File: src/rtl/fir_frame_streamer.sv
// Streams one frame to a FIR core: the coefficient bank first, then buffered samples up to the
// sample flagged last, then LENGTH-1 zero pads and a stop pulse. Every output is a flop.
module fir_frame_streamer #(
    parameter int LENGTH     = 20,
    parameter int DATA_WIDTH = 8,
    parameter int FIFO_DEPTH = 64
) (
    input  logic                         clock,
    input  logic                         resetN,
    input  logic                         coeffWrite,
    input  logic signed [DATA_WIDTH-1:0] coeffData,
    input  logic                         sampleWrite,
    input  logic signed [DATA_WIDTH-1:0] sampleData,
    input  logic                         sampleLast,
    input  logic                         start,
    output logic                         sampleFull,
    output logic                         coeffSetFlag,
    output logic signed [DATA_WIDTH-1:0] coeffIn,
    output logic                         loadDataFlag,
    output logic signed [DATA_WIDTH-1:0] dataIn,
    output logic                         stopDataLoadFlag,
    output logic                         busy,
    output logic                         frameDone,
    output logic                         underrun
);

    localparam int CW = $clog2(LENGTH + 1);
    localparam int AW = $clog2(FIFO_DEPTH);
    localparam logic [CW-1:0] LAST_IDX = CW'(LENGTH - 1);
    localparam logic [AW:0]   FULL_CNT = (AW + 1)'(FIFO_DEPTH);

    typedef enum logic [2:0] {IDLE, COEFF, LOAD, PAD, STOP} state_t;

    state_t                  state_q, state_d;
    logic [DATA_WIDTH-1:0]   coeff_bank_q [LENGTH];
    logic [DATA_WIDTH-1:0]   coeff_bank_d [LENGTH];
    logic [CW-1:0]           coeff_wr_idx_q, coeff_wr_idx_d;
    logic [CW-1:0]           coeff_rd_idx_q, coeff_rd_idx_d;
    logic [CW-1:0]           pad_cnt_q, pad_cnt_d;

    logic [DATA_WIDTH:0]     fifo_mem [FIFO_DEPTH];
    logic [AW-1:0]           wr_ptr_q, wr_ptr_d;
    logic [AW-1:0]           rd_ptr_q, rd_ptr_d;
    logic [AW:0]             fifo_cnt_q, fifo_cnt_d;
    logic                    fifo_push, fifo_pop, fifo_empty;
    logic [DATA_WIDTH:0]     fifo_head;

    logic                    full_q, full_d;
    logic                    coeff_flag_q, coeff_flag_d;
    logic [DATA_WIDTH-1:0]   coeff_q, coeff_d;
    logic                    load_flag_q, load_flag_d;
    logic [DATA_WIDTH-1:0]   data_q, data_d;
    logic                    stop_flag_q, stop_flag_d;
    logic                    busy_q, busy_d;
    logic                    done_q, done_d;
    logic                    underrun_q, underrun_d;

    // Outputs are computed one cycle ahead: each state decides what the FIR sees next cycle.
    always_comb begin
        state_d        = state_q;
        coeff_bank_d   = coeff_bank_q;
        coeff_wr_idx_d = coeff_wr_idx_q;
        coeff_rd_idx_d = coeff_rd_idx_q;
        pad_cnt_d      = pad_cnt_q;
        coeff_flag_d   = 1'b0;
        coeff_d        = '0;
        load_flag_d    = 1'b0;
        data_d         = '0;
        stop_flag_d    = 1'b0;
        done_d         = 1'b0;
        underrun_d     = underrun_q;
        fifo_pop       = 1'b0;
        fifo_empty     = (fifo_cnt_q == '0);
        fifo_push      = sampleWrite && !full_q;
        fifo_head      = fifo_mem[rd_ptr_q];

        unique case (state_q)
            IDLE: begin
                if (coeffWrite) begin
                    coeff_bank_d[coeff_wr_idx_q] = coeffData;
                    coeff_wr_idx_d = (coeff_wr_idx_q == LAST_IDX) ? '0 : coeff_wr_idx_q + CW'(1);
                end
                if (start && !fifo_empty) begin
                    underrun_d     = 1'b0;
                    coeff_flag_d   = 1'b1;
                    coeff_d        = coeff_bank_q[0];
                    coeff_rd_idx_d = CW'(1);
                    state_d        = (LENGTH == 1) ? LOAD : COEFF;
                end
            end
            COEFF: begin
                coeff_flag_d   = 1'b1;
                coeff_d        = coeff_bank_q[coeff_rd_idx_q];
                coeff_rd_idx_d = coeff_rd_idx_q + CW'(1);
                if (coeff_rd_idx_q == LAST_IDX) begin
                    state_d = LOAD;
                end
            end
            LOAD: begin
                if (!fifo_empty) begin
                    fifo_pop    = 1'b1;
                    load_flag_d = 1'b1;
                    data_d      = fifo_head[DATA_WIDTH-1:0];
                    if (fifo_head[DATA_WIDTH]) begin
                        pad_cnt_d = LAST_IDX;
                        state_d   = (LENGTH == 1) ? STOP : PAD;
                    end
                end else begin
                    underrun_d = 1'b1;
                end
            end
            PAD: begin
                load_flag_d = 1'b1;
                pad_cnt_d   = pad_cnt_q - CW'(1);
                if (pad_cnt_q == CW'(1)) begin
                    state_d = STOP;
                end
            end
            STOP: begin
                stop_flag_d = 1'b1;
                done_d      = 1'b1;
                state_d     = IDLE;
            end
            default: state_d = IDLE;
        endcase

        wr_ptr_d = wr_ptr_q + AW'(fifo_push);
        rd_ptr_d = rd_ptr_q + AW'(fifo_pop);
        unique case ({fifo_push, fifo_pop})
            2'b10:   fifo_cnt_d = fifo_cnt_q + (AW + 1)'(1);
            2'b01:   fifo_cnt_d = fifo_cnt_q - (AW + 1)'(1);
            default: fifo_cnt_d = fifo_cnt_q;
        endcase
        full_d = (fifo_cnt_d == FULL_CNT);
        busy_d = (state_d != IDLE);
    end

    always_ff @(posedge clock or negedge resetN) begin
        if (!resetN) begin
            state_q        <= IDLE;
            coeff_wr_idx_q <= '0;
            coeff_rd_idx_q <= '0;
            pad_cnt_q      <= '0;
            wr_ptr_q       <= '0;
            rd_ptr_q       <= '0;
            fifo_cnt_q     <= '0;
            full_q         <= 1'b0;
            coeff_flag_q   <= 1'b0;
            coeff_q        <= '0;
            load_flag_q    <= 1'b0;
            data_q         <= '0;
            stop_flag_q    <= 1'b0;
            busy_q         <= 1'b0;
            done_q         <= 1'b0;
            underrun_q     <= 1'b0;
            for (int i = 0; i < LENGTH; i++) begin
                coeff_bank_q[i] <= '0;
            end
        end else begin
            state_q        <= state_d;
            coeff_bank_q   <= coeff_bank_d;
            coeff_wr_idx_q <= coeff_wr_idx_d;
            coeff_rd_idx_q <= coeff_rd_idx_d;
            pad_cnt_q      <= pad_cnt_d;
            wr_ptr_q       <= wr_ptr_d;
            rd_ptr_q       <= rd_ptr_d;
            fifo_cnt_q     <= fifo_cnt_d;
            full_q         <= full_d;
            coeff_flag_q   <= coeff_flag_d;
            coeff_q        <= coeff_d;
            load_flag_q    <= load_flag_d;
            data_q         <= data_d;
            stop_flag_q    <= stop_flag_d;
            busy_q         <= busy_d;
            done_q         <= done_d;
            underrun_q     <= underrun_d;
        end
    end

    // Sample storage needs no reset: emptiness is carried by the pointers and count.
    always_ff @(posedge clock) begin
        if (fifo_push) begin
            fifo_mem[wr_ptr_q] <= {sampleLast, sampleData};
        end
    end

    assign sampleFull       = full_q;
    assign coeffSetFlag     = coeff_flag_q;
    assign coeffIn          = coeff_q;
    assign loadDataFlag     = load_flag_q;
    assign dataIn           = data_q;
    assign stopDataLoadFlag = stop_flag_q;
    assign busy             = busy_q;
    assign frameDone        = done_q;
    assign underrun         = underrun_q;

endmodule

File: config.mk
export PLATFORM = ihp-sg13g2
export DESIGN_NAME = fir_frame_streamer
export DESIGN_NICKNAME = d
export VERILOG_FILES = /design/src/rtl/fir_frame_streamer.sv
export SDC_FILE = /design/constraint.sdc
export NUM_CORES = 1
export LEC_CHECK = 0
export BUFFER_PORTS_ARGS = -buffer_cell sg13g2_buf_4
export CORE_AREA = 18 18 367 336
export CTS_CLUSTER_SIZE = 5
export DETAILED_ROUTE_END_ITERATION = 8
export DIE_AREA = 0 0 385 354
export GPL_TIMING_DRIVEN = 0
export MAX_ROUTING_LAYER = Metal4
export PLACE_DENSITY = 0.82
export SLEW_MARGIN = 20
export SYNTH_ARGS = -nofsm -noshare
export SYNTH_HDL_FRONTEND = slang
export SYNTH_SLANG_ARGS = --single-unit
File: constraint.sdc
create_clock -name clock -period 1.7 [get_ports clock]
set_clock_uncertainty 0.05 [all_clocks]
set_input_delay 0.34 -clock clock [delete_from_list [all_inputs] [get_ports clock]]
set_output_delay 0.34 -clock clock [all_outputs]
set_load 0.02 [all_outputs]
; ---- After elaboration in Yosys (flattened, before gate mapping)
; Memory sizes are Yosys's and may differ from the RTL's.
; Cells that the tools add are included.
[classes]
n_addsub = 7
magnitude_cmp = 3
eq_ne = 14
mux = 34
bitwise_logic = 2
reduce_logical = 15
[op_table]
columns = operator, n
row1 = $bwmux W160, 1
row2 = $mux W8, 6
row3 = $bmux W8 S5, 1
row4 = $demux W8 S5, 1
row5 = $mux W5, 4
row6 = $pmux W5 S2, 2
row7 = $pmux W8 S2, 1
row8 = $mux W3, 5
row9 = $pmux W7 S2, 1
row10 = $add A6 B1 Y6, 2
row11 = $ge A6 B6 Y1 const B, 2
row12 = $not A5 Y6, 2
row13 = $pmux W3 S4, 1
row14 = $add A5 B1 Y5 const B, 2
row15 = $eq A5 B5 Y1 const B, 2
row16 = $mux W1, 8
row17 = $ne A2 B2 Y1 const B, 4
row18 = $add A7 B1 Y7 const B, 1
row19 = $eq A7 B7 Y1 const B, 1
row20 = $logic_not A7 Y1, 1
row21 = $sub A7 B1 Y7 const B, 1
row22 = $eq A3 B2 Y1 const B, 2
row23 = $lt A6 B1 Y1 const B, 1
row24 = $pmux W1 S2, 3
row25 = other kinds (13), 20
[word_totals]
regBits = 219
ramBits = 576
input_bits = 22
out_inout_bits = 23
elab_cells = 111
mem_count = 1
[mem_list]
columns = memory, words, word_bits, read_ports, rd_clocked_by_memory_dff, write_ports, line
row1 = fifo_mem, 64, 9, 1, 0, 1, 41  ; logic [DATA_WIDTH:0] fifo_mem [FIFO_DEPTH];

; ---- Logic depth before layout (Yosys ltp)
; Gate-level depths: netlist of run 1.
[depth]
ltp_word = 6
mapped_depth = 10

; ---- Worst setup path after synthesis of run 1
; No wires, ideal clock.
[synth_path]
path_kind = input to register
from = input port sampleWrite
to = memory fifo_mem[3][0] in the netlist's numbering
setup_ns = 0.122
arrival_time_ns = 1.340
setup_slack_ns = 0.188
path_stages = 10
cell_sequence = nor2b_1 > buf_4 > and2_1 > buf_4 > nand2_1 > or2_1 > buf_4 > nor2_1 > buf_8 > mux2_1
[synth_between]
elab_chain_len = 3
[synth_rtl]
columns = element, line
row1 = "start, declared", 12  ; input logic sampleWrite,
row2 = $logic_and A1 B1 Y1, 74  ; fifo_push = sampleWrite && !full_q;
row3 = $mux W1, 182  ; if (fifo_push) begin
row4 = $mux W1 (not written as such), 183  ; fifo_mem[wr_ptr_q] <= {sampleLast, sampleData};
row5 = "end, declared", 41
; No other way between the ends.

; ---- Worst setup path in the final report of run 1
[layout_path]
from = register rd_ptr_q[2]
to = register pad_cnt_q[2]
[layout_between]
elab_chain_len = 3
[layout_rtl]
columns = element, line
row1 = "start, declared", 43  ; logic [AW-1:0] rd_ptr_q, rd_ptr_d;
row2 = "start signal, assigned", 166  ; rd_ptr_q <= rd_ptr_d;
row3 = $mem_v2 Z64 W9, n/a
row4 = $ne A2 B2 Y1 (no source line), n/a
row5 = $reduce_and A3 Y1 (no source line), n/a
row6 = "end signal, assigned", 164  ; pad_cnt_q <= pad_cnt_d;
row7 = "end, declared", 39  ; logic [CW-1:0] pad_cnt_q, pad_cnt_d;
; No other way between the ends.
; A chain may end at the register's enable or synchronous reset.

==> metrics.txt, run 1 <==
hpwl dp 115.7 mm; gr ovfl total 0; routed wl Metal4 15.44 mm; Overall Global Routing Usage 21.51%; DR DRC count 0; via count 26,330; Worst Tran Pin Value a little under 0.5 ns; TritonCTS Sinks 795; PortBufs 27; worst ir drop on vdd 0.02032 V; I/O Pins 45; crit path kind register to register; Cell Pwr Density about 940 nW/µm²; worst r2r src rd_ptr_q[2]; max-fanout violation count 1; R2R Setup Slk -0.19 ns; CTS tree done; post-route setup slack -0.1886 ns; final WL 180.3 mm; worst-case reg-to-reg path depth 12; YS warnings 1; wire per inst about 50 µm; hold wc startpoint coeffWrite; tap cells 0; status finished, violations left; Crit path arrival time 2.12 ns; Inst Count DP around 3,300; sequential area share after synthesis between 50% and 60%; Clock Pin Slew Worst Setup and Hold Paths 0.02 ns; post-route ant nets 0; reg-to-reg critical path endpoint pad_cnt_q[2]; failing checks max-fanout violations, negative setup slack; Rows 83; DRT Pass-1 Iters 5; maximum clock rate 0.5295 GHz; Num CTS Buffers 208; WHS Endpoint coeff_wr_idx_q[0]; Final Critical Period between 1.5 and 2 ns; initial antenna violation count 0; clock buffer depth 4; Max Cap Viol 0; DIE WIDTH 385 µm; Overall Power 81.64 mW; WHS 0.1013 ns; Fill cells 3,172; Layout Nets between 3,000 and 4,000; Clock Latency Late Sink 0.41 ns; Mapped Cells 2,454; crit path launch type register; WL Metal2 a little under 90 mm; final slew viol count 0; Mapped Area 67,560 µm²; CTS H-Tree Depth 5; fin cells 3,570; Initial DRC Count 2,552; Hold Violations, Final 0; Seq cells post-synth 795; required time of the critical path 1.93 ns; first-pass GRT wire length 236.7 mm; Root Driver buf_16; TNS Setup -5.298 ns; Pleak 2343 nW; Hold Crit Class input pin to register; Tcrit/Tclk final 111.1%; depth of the worst hold-timing path 3; Die Span Y between 300 and 400 µm; Metal3 Wirelength 77.66 mm; Starting Density between 60% and 70%; syn_area_per_cell 27.53 µm²; max_slew headroom 80.82%; worst-path fanout max 6; CP endpoint kind register; DR vias/cell 7.374; number of global-route vias before repair 25,940; Die ar. 136,300 µm²; final RePlAce weighted congestion 0.5905; Cell variety after synth 38; RSZ-0062 raised after global routing yes; area growth from synthesis to layout 28.46%; largest net degree at the start of global routing 17; ant diodes 0; share of layout cells above drive strength 1 approximately 17%; final number of setup-violating endpoints between 100 and 150; Core Region ~110,000 µm²; Setup WS pre-CTS -1.377 ns
synthesized netlist by cell type:
cell	number	share of area (%)
nor2b_1	20	0.27
buf_8	19	0.66
nand2_1	45	0.48
a21oi_1	28	0.38
buf_4	46	0.99
buf_16	3	0.20
xor2_1	2	0.043
a22oi_1	13	0.21
nand3b_1	5	0.094
mux2_2	8	0.24
buf_1	112	1.2
dfrbpq_1	795	58
or2_1	8	0.11
mux2_1	747	20
and2_2	1	0.016
or3_1	2	0.038
inv_1	10	0.081
mux4_1	216	12
and3_1	4	0.075
nor3_2	4	0.097
tiehi	1	0.011
a21o_1	4	0.075
nor2_1	97	1.0
nand2_2	4	0.064
nor4_2	1	0.032
nand3_1	21	0.28
nor4_1	2	0.032
xnor2_1	22	0.47
and2_1	15	0.20
nor2b_2	3	0.056
nand2b_1	18	0.24
nand4_1	5	0.081
or4_1	1	0.021
buf_2	109	1.5
nor3_1	18	0.24
and4_1	1	0.021
nor2_2	2	0.032
o21ai_1	42	0.56
cells in the final DEF, fill, tap and decap left out, types with 4 or more instances in the layout:
cell / synthesis / routed
mux4_1: 216 / 216
a21oi_2: 0 / 8
nor2b_2: 3 / 4
and2_1: 15 / 14
nand2_2: 4 / 9
buf_1: 112 / 267
inv_1: 10 / 10
a22oi_1: 13 / 13
a21o_1: 4 / 4
nand3b_1: 5 / 5
nand2_1: 45 / 40
nor3_2: 4 / 5
nor3_1: 18 / 17
dfrbpq_1: 795 / 793
tiehi: 1 / 576
buf_16: 3 / 250
nand2b_1: 18 / 17
nor2_1: 97 / 85
buf_4: 46 / 94
mux2_2: 8 / 13
nand4_1: 5 / 5
nor2_2: 2 / 14
nor2b_1: 20 / 19
or2_1: 8 / 8
mux2_1: 747 / 742
xnor2_1: 22 / 22
o21ai_1: 42 / 42
nand3_1: 21 / 21
and3_1: 4 / 4
a21oi_1: 28 / 20
buf_8: 19 / 92
buf_2: 109 / 127
logic make-up after synthesis:
kind of cell / after synthesis / synth area share, %
multiplexers: 971 / 32.48
flip-flops: 795 / 57.64
buffers and inverters: 299 / 4.600
AND/OR/NAND/NOR: 277 / 3.529
AO/OA/AOI/OAI: 87 / 1.224
XOR/XNOR: 24 / 0.5156
other: 1 / 0.01074
cell type report:
| cell class | instances | area [µm²] | area share [%] |
|---|---|---|---|
| tie cells | 576 | 4180 | 4.816 |
| plain buffers | 287 | 3678 | 4.237 |
| flip-flops and latches | 795 | 38950 | 44.88 |
| multi-input cells | 1359 | 25650 | 29.55 |
| clock buffers | 209 | 9480 | 10.92 |
| repair buffers | 334 | 4806 | 5.538 |
| inverters | 10 | 54.43 | 0.06271 |
what timing repair did:
action,CTS,global route
hold buffers,0,0
pin swaps,9,14
resized for setup,327,106
setup endpoints to repair,555,493
setup buffers,26,28
state kept, by name, summed over array words and instances, names as in the netlist, 3 cells and up:
name and count:
coeffIn 8, coeff_bank_q 160, coeff_rd_idx_q 5, coeff_wr_idx_q 5, dataIn 8, fifo_cnt_q 7, fifo_mem 576, pad_cnt_q 5
rd_ptr_q 6, state_q 3, wr_ptr_q 6
layer usage:
layer   global-route usage (%)  share of wire (%)  up-vias
Metal5                       -                  0        -
Metal4                   2.146                8.6        0
Metal2                   36.34                 48    13130
Metal3                   25.16                 43     1689
Metal1                       -                  -    11500
power breakdown:
| group | internal [mW] | switching [mW] | total, mW |
|---|---|---|---|
| Sequential | 32.9 | 2.23 | 35.1 |
| Combinational | 12.5 | 8.86 | 21.4 |
| Clock | 17.8 | 7.31 | 25.1 |
worst max-delay path, cell delays in order, from the launching register on:
cell	delay (ns)
dfrbpq_1	0.19
buf_8	0.10
buf_16	0.08
buf_16	0.08
buf_16	0.07
buf_1	0.15
nor3_1	0.09
nor4_2	0.14
o21ai_1	0.12
o21ai_1	0.14
nand3_1	0.24
buf_2	0.18
a21o_1	0.12
per-stage QoR:
step / area, µm² / utilization, %
6_report: 86800 / 79.39
5_1_grt: 86800 / 79.39
4_1_cts: 85780 / 78.46
3_5_place_dp: 73970 / 67.65
3_3_place_gp: 72130 / 65.97
2_1_floorplan: 71740 / -
how the worst max path moves through the flow:
stage	startpoint	endpoint	slack (ns)	cells past startpoint
after floorplan	sampleWrite	fifo_mem[3][0]	0.19	10
after global placement	resetN	coeff_bank_q[103]	-0.37	1
after detailed placement	rd_ptr_q[2]	dataIn[6]	-1.38	11
after CTS	rd_ptr_q[2]	pad_cnt_q[2]	-0.06	11
after global routing	rd_ptr_q[2]	pad_cnt_q[2]	-0.24	12
final	rd_ptr_q[2]	pad_cnt_q[2]	-0.19	12
Power figures use the tool's default switching activity.
==> run 2, diff against run 1 <==
SKIP_CTS_REPAIR_TIMING = 1   (was default)
==> run 2 against run 1 <==
First-iteration DRC count is 22% lower. Fmax is 1.0% higher. Clock power hardly changed. Hold slack worse by 0.0035 ns. Via count is 3.9% lower. Design area is 0.59% lower. Count of clock-buffer cells in the layout stayed put. Core utilization is 0.47 points lower. Die area stayed put. The run still ends with max-fanout violations, negative setup slack unresolved.
==> metrics.txt, run 2 (synthesis results as in run 1) <==
via count between 20,000 and 30,000; PortBufs 27; commonest non-fill, non-tap cells in the layout 793 x dfrbpq_1, 745 x mux2_1, 576 x tiehi; WHS Endpoint coeff_wr_idx_q[0]; CTS tree done; Clock Latency Late Sink 0.41 ns; Layout Nets 3,580; Max Cap Viol 0; reg-to-reg critical path endpoint pad_cnt_q[2]; final slew viol count 0; Final Critical Period 1.870 ns; area growth from synthesis to layout 27.70%; final number of setup-violating endpoints 58; depth of the worst hold-timing path 3; largest net degree at the start of global routing 17; ant diodes 0; Pleak 2349 nW; worst r2r src rd_ptr_q[2]; share of layout cells above drive strength 1 between 10% and 20%; sequential share of power 43.3%; Die ar. 136,300 µm²; DIE WIDTH 385 µm; wire per inst between 40 and 50 µm; number of global-route vias before repair approximately 25,000; crit path launch type register; Clock Pin Slew Worst Setup and Hold Paths ~0.02 ns; Pint between 60 and 70 mW; TritonCTS Sinks 795; Inst Count DP 3,309; first-pass GRT wire length 226.6 mm; failing checks max-fanout violations, negative setup slack; Initial DRC Count 1,988; fin cells 3,557; Hold Violations, Final 0; Metal3 Wirelength 74.93 mm; Sw Share between 20 and 25%; Net Sw Power 17.74 mW; final WL 168.0 mm; max-fanout violation count 1; Setup WS pre-CTS -1.377 ns; initial antenna violation count 0; gr ovfl total 0; Core Region 109,300 µm²; Tcrit/Tclk final 110.0%; post-route ant nets 0; worst ir drop on vdd between 0.02 and 0.03 V; status finished, violations left; required time of the critical path 1.94 ns; CTS H-Tree Depth 5; WHS approximately 0.1 ns; crit path kind register to register; Overall Global Routing Usage between 20% and 30%; DRT Pass-1 Iters 4; R2R Setup Slk -0.17 ns; maximum clock rate 0.5349 GHz; critical path startpoint rd_ptr_q[2]; Starting Density 61.80%; Worst Tran Pin Value 0.4964 ns; max_slew headroom 80.20%; clock buffer depth 4; hold wc startpoint coeffWrite; DR vias/cell 7.110; max FFs per register around 580; Root Driver buf_16; CP endpoint kind register; worst-case reg-to-reg path depth 11; Fill cells 3,258; hpwl dp between 100 and 150 mm; Hold Crit Class input pin to register; WL Metal2 82.82 mm; routed wl Metal4 10.26 mm; post-route setup slack -0.1696 ns; clock power share between 30% and 40%; Num CTS Buffers approximately 210; final RePlAce weighted congestion just under 0.6; Largest regs fifo_mem (576), coeff_bank_q (160); DR DRC count 0; combinational power share approximately 26%; tap cells 0; Rows 83; Cell Pwr Density 935.9 nW/µm²; TNS Setup -2.444 ns; RSZ-0062 raised after global routing yes; Die Span Y 354 µm; largest register by flop count fifo_mem; worst-path fanout max 8; commonest non-fill, non-tap cell in the layout dfrbpq_1; Crit path arrival time 2.10 ns; I/O Pins 45
run 2: changes by cell type in the layout (fill, tap and decap cells not counted), moves of 3 or more:
cell	change
buf_4	-5
buf_16	-4
buf_8	-14
buf_2	+11
mux2_2	-3
mux2_1	+3
run 2: cell type report:
| class | count | area [µm²] | area share, % |
|---|---|---|---|
| clock buffer | 209 | 9480 | 10.99 |
| timing repair buffer | 321 | 4289 | 4.971 |
| tie | 576 | 4180 | 4.845 |
| multi-input combinational | 1359 | 25620 | 29.70 |
| sequential | 795 | 38950 | 45.14 |
| buffer | 287 | 3703 | 4.292 |
| inverter | 10 | 54.43 | 0.06309 |
run 2: worst max path at each step:
stage / endpoint / slack, ns / depth (start not counted)
3_3_place_gp: coeff_bank_q[103] / -0.37 / 1
4_1_cts: dataIn[6] / -1.39 / 12
5_1_grt: pad_cnt_q[2] / -0.21 / 11
6_report: pad_cnt_q[2] / -0.17 / 11
2_1_floorplan: fifo_mem[3][0] / 0.19 / 10
3_5_place_dp: dataIn[6] / -1.38 / 11
run 2: worst max-delay path: stages (launching register included):
cell	delay, ns
dfrbpq_1	0.18
buf_8	0.10
buf_16	0.08
buf_16	0.08
inv_1	0.13
nor3_1	0.11
nor4_2	0.16
o21ai_1	0.14
o21ai_1	0.17
nand3_1	0.25
buf_2	0.17
a21o_1	0.12
run 2: power groups by stage:
stage	clock (mW)	combinational [mW]	sequential [mW]
after global placement	0	16.4	34.6
after floorplan	0	12.9	34.2
after CTS	24.8	17.9	34.8
final	25.1	20.7	35.0
after detailed placement	0	17.6	34.9
after global routing	25.7	21.4	35.2
run 2: through the flow:
step	instance area (µm²)	util (%)	power [mW]
2_1_floorplan	71740	-	47.11
3_3_place_gp	72130	65.97	50.95
3_5_place_dp	73970	67.65	52.49
4_1_cts	83450	76.32	77.49
5_1_grt	86280	78.92	82.33
6_report	86280	78.92	80.75
run 2: routing by layer:
layer   vias to the layer above  global-route usage [%]  share of wire (%)
Metal4                        0                  0.6115                6.1
Metal5                        -                       -                  0
Metal3                     1139                   24.74                 45
Metal1                    11470                       -                  -
Metal2                    12680                   34.83                 49
